$ cat config.mk
export PLATFORM = ihp-sg13g2
export DESIGN_NAME = wb_regfile_flat
export DESIGN_NICKNAME = d
export VERILOG_FILES = /design/src/rtl/wb_regfile_pkg.sv /design/src/rtl/wb_regfile_if.sv /design/src/rtl/wb_regfile_wb_mux.sv /design/src/rtl/wb_regfile.sv /design/src/flat_wrapper.sv
export SDC_FILE = /design/constraint.sdc
export NUM_CORES = 2
export LEC_CHECK = 0
export BUFFER_PORTS_ARGS = -buffer_cell sg13g2_buf_1
export CAP_MARGIN = 25
export CORE_MARGIN = 35
export CORE_UTILIZATION = 60
export CTS_CLUSTER_SIZE = 8
export DETAILED_ROUTE_END_ITERATION = 12
export PLACE_DENSITY = 0.83
export SYNTH_ARGS = -nofsm -noshare
export SYNTH_HDL_FRONTEND = slang
export SYNTH_SLANG_ARGS = --single-unit
$ cat constraint.sdc
create_clock -name clk -period 2.53 [get_ports clk]
set_input_delay 0 -clock clk [delete_from_list [all_inputs] [get_ports clk]]
set_output_delay 0 -clock clk [all_outputs]
set_load 0.01 [all_outputs]
$ cat src/rtl/wb_regfile_pkg.sv
// ---------------------------------------------------------------------------
// wb_regfile_pkg
//
// Purpose:
//   Shared definitions for the write-back register file slice. Holds the
//   default datapath and index widths, the bit positions inside the
//   two-bit write_back_signal control field, the hard-wired zero register
//   index, and the width of the committed-write counter.
//
// Contents:
//   DATA_W_DEF      default register/datapath width
//   ADDR_W_DEF      default register index width (2**ADDR_W registers)
//   COUNT_W         width of the committed-write counter
//   WB_REG_WRITE    write_back_signal bit that requests a register write
//   WB_MEM_TO_REG   write_back_signal bit that selects load data
//   ZERO_REG        index of the register that always reads zero
//   wb_is_write()   decodes the reg_write request from write_back_signal
// ---------------------------------------------------------------------------
package wb_regfile_pkg;

  localparam int DATA_W_DEF    = 32;
  localparam int ADDR_W_DEF    = 5;
  localparam int COUNT_W       = 32;

  localparam int WB_REG_WRITE  = 1;
  localparam int WB_MEM_TO_REG = 0;

  localparam int ZERO_REG      = 0;

  // Extracts the reg_write request; the zero-register filter is applied
  // separately because it depends on the destination index.
  function automatic logic wb_is_write(input logic [1:0] wbs);
    return wbs[WB_REG_WRITE];
  endfunction

endpackage

$ cat src/rtl/wb_regfile_if.sv
// ---------------------------------------------------------------------------
// wb_regfile_if
//
// Purpose:
//   Bundles the MEM/WB write-back bus, the decode-stage read ports and the
//   forwarding/status outputs of the register file into one interface.
//
// Parameters:
//   DATA_W  register and datapath width
//   ADDR_W  register index width
//
// Signals:
//   result             ALU result from the MEM/WB register
//   read_data          memory load data from the MEM/WB register
//   reg_dst            destination register index
//   write_back_signal  [1] reg_write, [0] mem_to_reg
//   rs_addr, rt_addr   decode-stage read indices
//   rs_data, rt_data   read-port data
//   wb_data            selected write-back value (for EX forwarding)
//   wb_we              effective write enable
//   wb_count           number of committed register writes
//
// Modports:
//   slave   register file side (consumes the bus, drives read data/status)
//   master  pipeline side (drives the bus, consumes read data/status)
// ---------------------------------------------------------------------------
interface wb_regfile_if
  import wb_regfile_pkg::*;
#(
  parameter int DATA_W = DATA_W_DEF,
  parameter int ADDR_W = ADDR_W_DEF
);

  logic [DATA_W-1:0]  result;
  logic [DATA_W-1:0]  read_data;
  logic [ADDR_W-1:0]  reg_dst;
  logic [1:0]         write_back_signal;
  logic [ADDR_W-1:0]  rs_addr;
  logic [ADDR_W-1:0]  rt_addr;

  logic [DATA_W-1:0]  rs_data;
  logic [DATA_W-1:0]  rt_data;
  logic [DATA_W-1:0]  wb_data;
  logic               wb_we;
  logic [COUNT_W-1:0] wb_count;

  modport slave (
    input  result,
    input  read_data,
    input  reg_dst,
    input  write_back_signal,
    input  rs_addr,
    input  rt_addr,
    output rs_data,
    output rt_data,
    output wb_data,
    output wb_we,
    output wb_count
  );

  modport master (
    output result,
    output read_data,
    output reg_dst,
    output write_back_signal,
    output rs_addr,
    output rt_addr,
    input  rs_data,
    input  rt_data,
    input  wb_data,
    input  wb_we,
    input  wb_count
  );

endinterface

$ cat src/rtl/wb_regfile_wb_mux.sv
// ---------------------------------------------------------------------------
// wb_mux
//
// Purpose:
//   Write-back source selection. Chooses between the ALU result and the
//   memory load data. The selection is independent of reg_write so that
//   the EX stage can always forward the value the WB stage is carrying.
//
// Ports:
//   result      in   DATA_W  ALU result
//   read_data   in   DATA_W  memory load data
//   mem_to_reg  in   1       1 selects read_data, 0 selects result
//   wb_data     out  DATA_W  selected write-back value
// ---------------------------------------------------------------------------
module wb_mux
  import wb_regfile_pkg::*;
#(
  parameter int DATA_W = DATA_W_DEF
) (
  input  logic [DATA_W-1:0] result,
  input  logic [DATA_W-1:0] read_data,
  input  logic              mem_to_reg,
  output logic [DATA_W-1:0] wb_data
);

  always_comb begin
    wb_data = result;
    if (mem_to_reg) begin
      wb_data = read_data;
    end
  end

endmodule

$ cat src/rtl/wb_regfile.sv
// ---------------------------------------------------------------------------
// wb_regfile
//
// Purpose:
//   Pipeline register file with the write-back stage folded in. The WB
//   stage value is selected from the ALU result or load data, written into
//   the addressed register on the next rising edge, and counted. Register 0
//   is hard-wired to zero and writes to it are dropped without being
//   counted. Two independent combinational read ports serve decode.
//
// Parameters:
//   DATA_W  register and datapath width (default 32)
//   ADDR_W  register index width (default 5, giving 32 registers)
//
// Ports:
//   clk   in  1                 sole clock, rising edge
//   rst   in  1                 synchronous active-high reset
//   bus   wb_regfile_if.slave   write-back bus, read ports, status
//
// Configuration:
//   WB_REGFILE_BYPASS_EN  when defined, a read port addressing the register
//                         being written this cycle returns the write-back
//                         value immediately. When undefined, read ports
//                         return array contents only, so the new value is
//                         visible one cycle after the write.
// ---------------------------------------------------------------------------
module wb_regfile
  import wb_regfile_pkg::*;
#(
  parameter int DATA_W = DATA_W_DEF,
  parameter int ADDR_W = ADDR_W_DEF
) (
  input  logic         clk,
  input  logic         rst,
  wb_regfile_if.slave  bus
);

  localparam int NUM_REGS = 2 ** ADDR_W;

  logic [DATA_W-1:0]  regs_q [NUM_REGS];
  logic [DATA_W-1:0]  regs_d [NUM_REGS];
  logic [COUNT_W-1:0] wb_count_q;
  logic [COUNT_W-1:0] wb_count_d;

  logic [DATA_W-1:0]  wb_data;
  logic               wb_we;
  logic [DATA_W-1:0]  rs_rd_data;
  logic [DATA_W-1:0]  rt_rd_data;

  wb_mux #(
    .DATA_W (DATA_W)
  ) u_wb_mux (
    .result     (bus.result),
    .read_data  (bus.read_data),
    .mem_to_reg (bus.write_back_signal[WB_MEM_TO_REG]),
    .wb_data    (wb_data)
  );

  // A write to the zero register is not a write at all: it neither lands
  // in the array nor bumps the counter, so it is filtered out here once.
  always_comb begin
    wb_we = wb_is_write(bus.write_back_signal) &&
            (bus.reg_dst != ADDR_W'(ZERO_REG));
  end

  // Next-state for the array and the counter. The counter wraps naturally
  // at its full width.
  always_comb begin
    regs_d     = regs_q;
    wb_count_d = wb_count_q;
    if (wb_we) begin
      regs_d[bus.reg_dst] = wb_data;
      wb_count_d          = wb_count_q + COUNT_W'(1);
    end
  end

  // Reset takes priority over any write presented in the same cycle.
  always_ff @(posedge clk) begin
    if (rst) begin
      for (int i = 0; i < NUM_REGS; i++) begin
        regs_q[i] <= '0;
      end
      wb_count_q <= '0;
    end else begin
      regs_q     <= regs_d;
      wb_count_q <= wb_count_d;
    end
  end

  // rs read port. The zero-register override comes last so it also wins
  // over the bypass path.
  always_comb begin
    rs_rd_data = regs_q[bus.rs_addr];
`ifdef WB_REGFILE_BYPASS_EN
    if (wb_we && (bus.rs_addr == bus.reg_dst)) begin
      rs_rd_data = wb_data;
    end
`endif
    if (bus.rs_addr == ADDR_W'(ZERO_REG)) begin
      rs_rd_data = '0;
    end
  end

  // rt read port, identical to rs so equal addresses give equal data.
  always_comb begin
    rt_rd_data = regs_q[bus.rt_addr];
`ifdef WB_REGFILE_BYPASS_EN
    if (wb_we && (bus.rt_addr == bus.reg_dst)) begin
      rt_rd_data = wb_data;
    end
`endif
    if (bus.rt_addr == ADDR_W'(ZERO_REG)) begin
      rt_rd_data = '0;
    end
  end

  assign bus.rs_data  = rs_rd_data;
  assign bus.rt_data  = rt_rd_data;
  assign bus.wb_data  = wb_data;
  assign bus.wb_we    = wb_we;
  assign bus.wb_count = wb_count_q;

endmodule

$ cat src/flat_wrapper.sv
// flat-port wrapper written by rule: the top's interface ports become plain ports
module wb_regfile_flat import wb_regfile_pkg::*;
#(
  parameter int DATA_W = DATA_W_DEF,
  parameter int ADDR_W = ADDR_W_DEF
)
  (clk, rst, bus_result, bus_read_data, bus_reg_dst, bus_write_back_signal, bus_rs_addr, bus_rt_addr, bus_rs_data, bus_rt_data, bus_wb_data, bus_wb_we, bus_wb_count);
  wb_regfile_if #(.DATA_W(DATA_W), .ADDR_W(ADDR_W)) bus_i ();
  input  logic clk;
  input  logic rst;
  input wire logic [$bits(bus_i.result)-1:0] bus_result;
  input wire logic [$bits(bus_i.read_data)-1:0] bus_read_data;
  input wire logic [$bits(bus_i.reg_dst)-1:0] bus_reg_dst;
  input wire logic [$bits(bus_i.write_back_signal)-1:0] bus_write_back_signal;
  input wire logic [$bits(bus_i.rs_addr)-1:0] bus_rs_addr;
  input wire logic [$bits(bus_i.rt_addr)-1:0] bus_rt_addr;
  output wire logic [$bits(bus_i.rs_data)-1:0] bus_rs_data;
  output wire logic [$bits(bus_i.rt_data)-1:0] bus_rt_data;
  output wire logic [$bits(bus_i.wb_data)-1:0] bus_wb_data;
  output wire logic [$bits(bus_i.wb_we)-1:0] bus_wb_we;
  output wire logic [$bits(bus_i.wb_count)-1:0] bus_wb_count;
  assign bus_i.result = bus_result;
  assign bus_i.read_data = bus_read_data;
  assign bus_i.reg_dst = bus_reg_dst;
  assign bus_i.write_back_signal = bus_write_back_signal;
  assign bus_i.rs_addr = bus_rs_addr;
  assign bus_i.rt_addr = bus_rt_addr;
  assign bus_rs_data = bus_i.rs_data;
  assign bus_rt_data = bus_i.rt_data;
  assign bus_wb_data = bus_i.wb_data;
  assign bus_wb_we = bus_i.wb_we;
  assign bus_wb_count = bus_i.wb_count;
  wb_regfile #(.DATA_W(DATA_W), .ADDR_W(ADDR_W)) u_core (.clk(clk), .rst(rst), .bus(bus_i));
endmodule
Word level (Yosys, flattened, before mapping)
Index checks and enable logic that the tools add are counted.

storage, ports and cells
  register bits after elaboration = 1056
  output and inout port bits = 129
  word-level logic and storage cells = 58
  bits of input ports = 83

operators by class
  bitwise logic cells = 3
  add/subtract/negate cells = 1
  $lt $le $gt $ge = 4
  reductions and logical operators = 5
  mux-type cells = 12

operator list
  operator               count
  $bwmux 1024            1
  $bmux 32 s5            2
  $mux 32                8
  $demux 32 s5           1
  $add 32x1->32 const B  1
  $ge 6x6->1 const B     3
  $not 5->6              3
  $logic_not 5->1        2
  $lt 6x1->1 const B     1
  $reduce_bool 5->1      1
  $logic_and 1x1->1      2

Depth between registers and ports, before layout
  depth after elaboration = 6
  depth in mapped cells = 10
  depth with buffers taken out = 5

Cells and area by module
Synthesis repeated with hierarchy kept, for this count alone.

unflattened totals
  cells, all modules = 6226
  area total of the unflattened synthesis = 110255.3 um^2

modules (own cells, without submodules)
  module      area an instance (um^2)  cells each  times used  seq. area each (um^2)
  wb_regfile  109489.6                 6190        1           50164.5
  wb_mux      765.7                    36          1           0.0

Worst setup path before layout
Ideal clock, no wire load.

  path type = register to register
  start point = reg u_core.wb_count_q[12], in the netlist u_core.bus.wb_count[12]
  end point = reg u_core.wb_count_q[30], in the netlist u_core.bus.wb_count[30]
  required time = 2404 ps
  path slack = 1247 ps
  stages on the path, launching flop included = 10
  library setup time = 126 ps
  clock period less this slack = 1283 ps
  arrival = 1157 ps
  path buffers = 4
  cell sequence = dfrbpq_1 buf_4 and4_1 buf_2 and3_1 nand4_1 buf_4 buf_16 or3_1 a21oi_2

on the way
  cells in the longest elaborated chain, start to end = 1

ends and longest elaborated chain
  item                    line              text
  from (decl)             wb_regfile.sv:42  logic [COUNT_W-1:0] wb_count_q;
  from (signal assigned)  wb_regfile.sv:86  wb_count_q <= wb_count_d;
  $add 32x1->32           wb_regfile.sv:73  wb_count_d = wb_count_q + COUNT_W'(1);

Every way passes these cells.
A chain may end at the register's enable or synchronous reset.

Final worst setup path
  start point = in bus_reg_dst[2]
  end point = reg u_core.regs_q[447] (netlist bit)

on the way
  cells in the longest elaborated chain, start to end = 6
  elaborated cells between the ends (all ways) = 9
  those cells by class = 2 x order compare; 3 x mux; 1 x bitwise; 3 x reduce/logical

ends and longest elaborated chain
  item                                                            line                text
  from (decl)                                                     flat_wrapper.sv:13  input wire logic [$bits(bus_i.reg_dst)-1:0] bus_reg_dst;
  $not 5->6 (implied by the code)                                 wb_regfile.sv:72    regs_d[bus.reg_dst] = wb_data;
  $ge 6x6->1 (implied by the code) or $lt 6x1->1 (tied branches)  wb_regfile.sv:72
  $logic_and 1x1->1 (implied by the code)                         wb_regfile.sv:72
  $mux 32 (implied by the code)                                   wb_regfile.sv:72
  $demux 32 s5                                                    wb_regfile.sv:72
  $bwmux 1024                                                     wb_regfile.sv:72
  to (signal assigned)                                            wb_regfile.sv:85    regs_q <= regs_d;
  to (decl)                                                       wb_regfile.sv:40    logic [DATA_W-1:0] regs_q [NUM_REGS];

Several ways; a longest one is shown, not always the timed one.

==> results.json <==
{
  "outcome": "finished, violations left",
  "violations": "fanout limit",
  "core_area_mm2": 0.1817,
  "startpoint_type": "input pin",
  "overflow": 0,
  "grtUsagemetal2": 0.3566,
  "fill_cells": 7744,
  "placed_cell_area_mm2": 0.1197,
  "io-pin-count": 212,
  "cap_viol_max_count": 0,
  "clockPowerShare": 0.378,
  "yosysMostFrequentCell": "nor2_1",
  "p_sw_frac": 0.1761,
  "grt_pass1_vias": 52810,
  "cts.repair.resized": 0,
  "initial_core_util": 0.6083,
  "syn-mean-instance-area_um2": 17.55,
  "skew_ns": 0.009231,
  "avgViaCountPerCell": 6.987,
  "area_growth_pct": 15.87,
  "ys_seq_elements": 1024,
  "ff_latch_area_mm2": 0.05016,
  "antenna_found_initial": 0,
  "ys_warn_count": 1,
  "synth_cell_types": 35,
  "p_sw_mw": 7.196,
  "crit_type": "in2reg",
  "fp-row-count": 112,
  "p_leak_nw": 4155,
  "n_antenna_cell": 0,
  "vias": 56460,
  "cts_max_path_buffers": 4,
  "die_h_um": 499.2,
  "synth_ff_type": "dfrbpq_1",
  "hold_buffers": 19,
  "root_buffer": "buf_16",
  "synthCells": 6298,
  "wl_per_cell_um": 37.60,
  "io_buffers": 211,
  "max_freq_ghz": 0.4631,
  "power_density_mw_per_mm2": 319.0,
  "fanout_violations": 1,
  "numCtsBuffers": 177,
  "dieArea_mm2": 0.2492,
  "htree_levels": 5,
  "timing_worst_slew_pin_value_ns": 0.9621,
  "cts_tree": "done",
  "gp_congestion": 0.5226,
  "drt-initial-drc-count": 5590,
  "clock_latency_ns": 0.42,
  "grt_busiest_layer": "Metal2",
  "path_clk_slew_ns": 0.02,
  "first_pass_iters": 5,
  "grt_pass1_wl_um": 437100,
  "drive_gt1_frac": 0.03948,
  "cp.required_ns": 2.82,
  "crit_arrival_ns": 2.45,
  "final_antenna_net_count": 0,
  "synth_area_leader_cell": "dfrbpq_1",
  "synth.top_cells.by_area": "dfrbpq_1 45%, mux4_1 15%, nor2_1 8.1%",
  "stdcell_area_mm2": 0.1281,
  "setup_violations": 0,
  "globalRoutemetal4Util": 0.02239,
  "netlist.area_leader.share": 0.4539,
  "grt_max_degree": 17,
  "combPwrFrac": 0.077,
  "grt_usage": 0.1513,
  "finalHoldViolCount": 0,
  "slew_headroom": 0.6163,
  "globalRoutemetal3Util": 0.2352,
  "hp-class": "in2reg",
  "netlist_area_mm2": 0.1105,
  "final.setup.tns_ns": 0,
  "rsz0062_at_grt": "no",
  "worstPathMaxFanout": 8,
  "ys_seq_area_frac": 0.4539,
  "peakVddDrop_v": 0.02401,
  "wirelength_um": 303900,
  "slew_violations": 0,
  "p_int_mw": 33.65,
  "synthTopCellsByCount": "1229 x nor2_1, 1024 x dfrbpq_1, 858 x o21ai_1",
  "multi_input_area_mm2": 0.05199,
  "die_x_um": 499.2,
  "seqPwrFrac": 0.545,
  "tap-cell-count": 0,
  "hpwlAfterDp_um": 230400,
  "route.detailed.drc": 0,
  "cts_setup_buffers": 0,
  "nets": 8166,
  "clock_sinks": 1024,
  "finalCritPeriodShare": 0.8536,
  "end_kind": "flop",
  "period_needed_ns": 2.160
}
critical path, cell delays in order:
cell and delay (ns):
dlygate4sd3_1 0.36, buf_1 0.11, buf_1 0.15, buf_1 0.16, nor3_1 0.71, buf_4 0.39
buf_1 0.25, nand2_1 0.16, o21ai_1 0.08, nor2_1 0.06
path summary, 6_finish.rpt:
check,start,end,slack (ns),cells past startpoint
worst max register to register,u_core.bus.wb_count[3],u_core.bus.wb_count[18],0.91,6
worst min register to register,u_core.regs_q[611],u_core.regs_q[611],0.31,2
worst max-delay path,bus_reg_dst[2],u_core.regs_q[447],0.37,10
worst min-delay path,bus_read_data[15],u_core.regs_q[111],0.08,5
registers in the layout, summed over array words and instances, names as in the netlist:
name / flops
u_core.regs_q: 992
u_core.bus.wb_count: 32
cells by family after synthesis:
| logic type | synth area share |
|---|---|
| DFF | 0.4539 |
| other | 0.00006567 |
| xor gates and xnor gates | 0.001707 |
| buffers and inverters | 0.07559 |
| AOI/OAI and AO/OA | 0.1174 |
| muxes | 0.1697 |
| and+or+nand+nor | 0.1816 |
per-stage QoR:
| stage | hold WS (ns) | std cells | setup WS (ns) | utilization | total power [mW] |
|---|---|---|---|---|---|
| 4_1_cts | 0.003544 | 8081 | 0.4198 | 0.7049 | 40.58 |
| 3_3_place_gp | 0.2772 | 7885 | 0.4258 | 0.6590 | 25.37 |
| 2_1_floorplan | 0.1728 | 7321 | 1.247 | - | 24.56 |
| 6_report | 0.07897 | 8081 | 0.3705 | 0.7049 | 40.85 |
| 5_1_grt | 0.01742 | 8081 | 0.3112 | 0.7049 | 41.47 |
| 3_5_place_dp | 0.2785 | 7885 | 0.4116 | 0.6590 | 25.43 |
cells in the final DEF (no fill, tap or decap), drive strengths merged:
master / netlist / routed
tiehi: 1 / 1024
nor2: 1229 / 1229
mux2: 139 / 139
dfrbpq: 1024 / 1024
a221oi: 77 / 77
mux4: 426 / 426
or3: 38 / 38
o21ai: 858 / 858
and3: 1 / 1
nor2b: 41 / 41
and4: 3 / 3
dlygate4sd3: 0 / 19
and2: 38 / 38
inv: 47 / 47
nand2b: 142 / 142
a21o: 19 / 19
nor3: 253 / 253
nand4: 15 / 15
nand3: 19 / 19
nor4: 2 / 2
a21oi: 305 / 305
nand3b: 6 / 6
or4: 3 / 3
xnor2: 4 / 4
xor2: 9 / 9
nand2: 749 / 749
a22oi: 95 / 95
or2: 42 / 42
buf: 713 / 1454
power groups by stage:
stage	registers [mW]	logic [mW]	clock network [mW]
final	22.3	3.15	15.4
after global routing	22.3	3.31	15.9
after CTS	22.3	3.04	15.3
after detailed placement	22.4	2.99	0
after global placement	22.4	2.94	0
after floorplan	22.4	2.16	0
cell type report:
cell class                      instances  share of cell area
Multi-Input combinational cell       4513              0.4060
Sequential cell                      1024              0.3917
Timing Repair Buffer                 1296             0.07950
Clock buffer                          177             0.06270
Tie cell                             1024             0.05803
Inverter                               47            0.002012
metal layers:
| layer | vias up | wire, um |
|---|---|---|
| Metal2 | 26430 | 137800 |
| Metal1 | 25750 | - |
| Metal3 | 4144 | 130100 |
| Metal5 | - | 2990 |
| Metal4 | 138 | 33050 |
No activity file was read; power rests on OpenSTA's default activity.
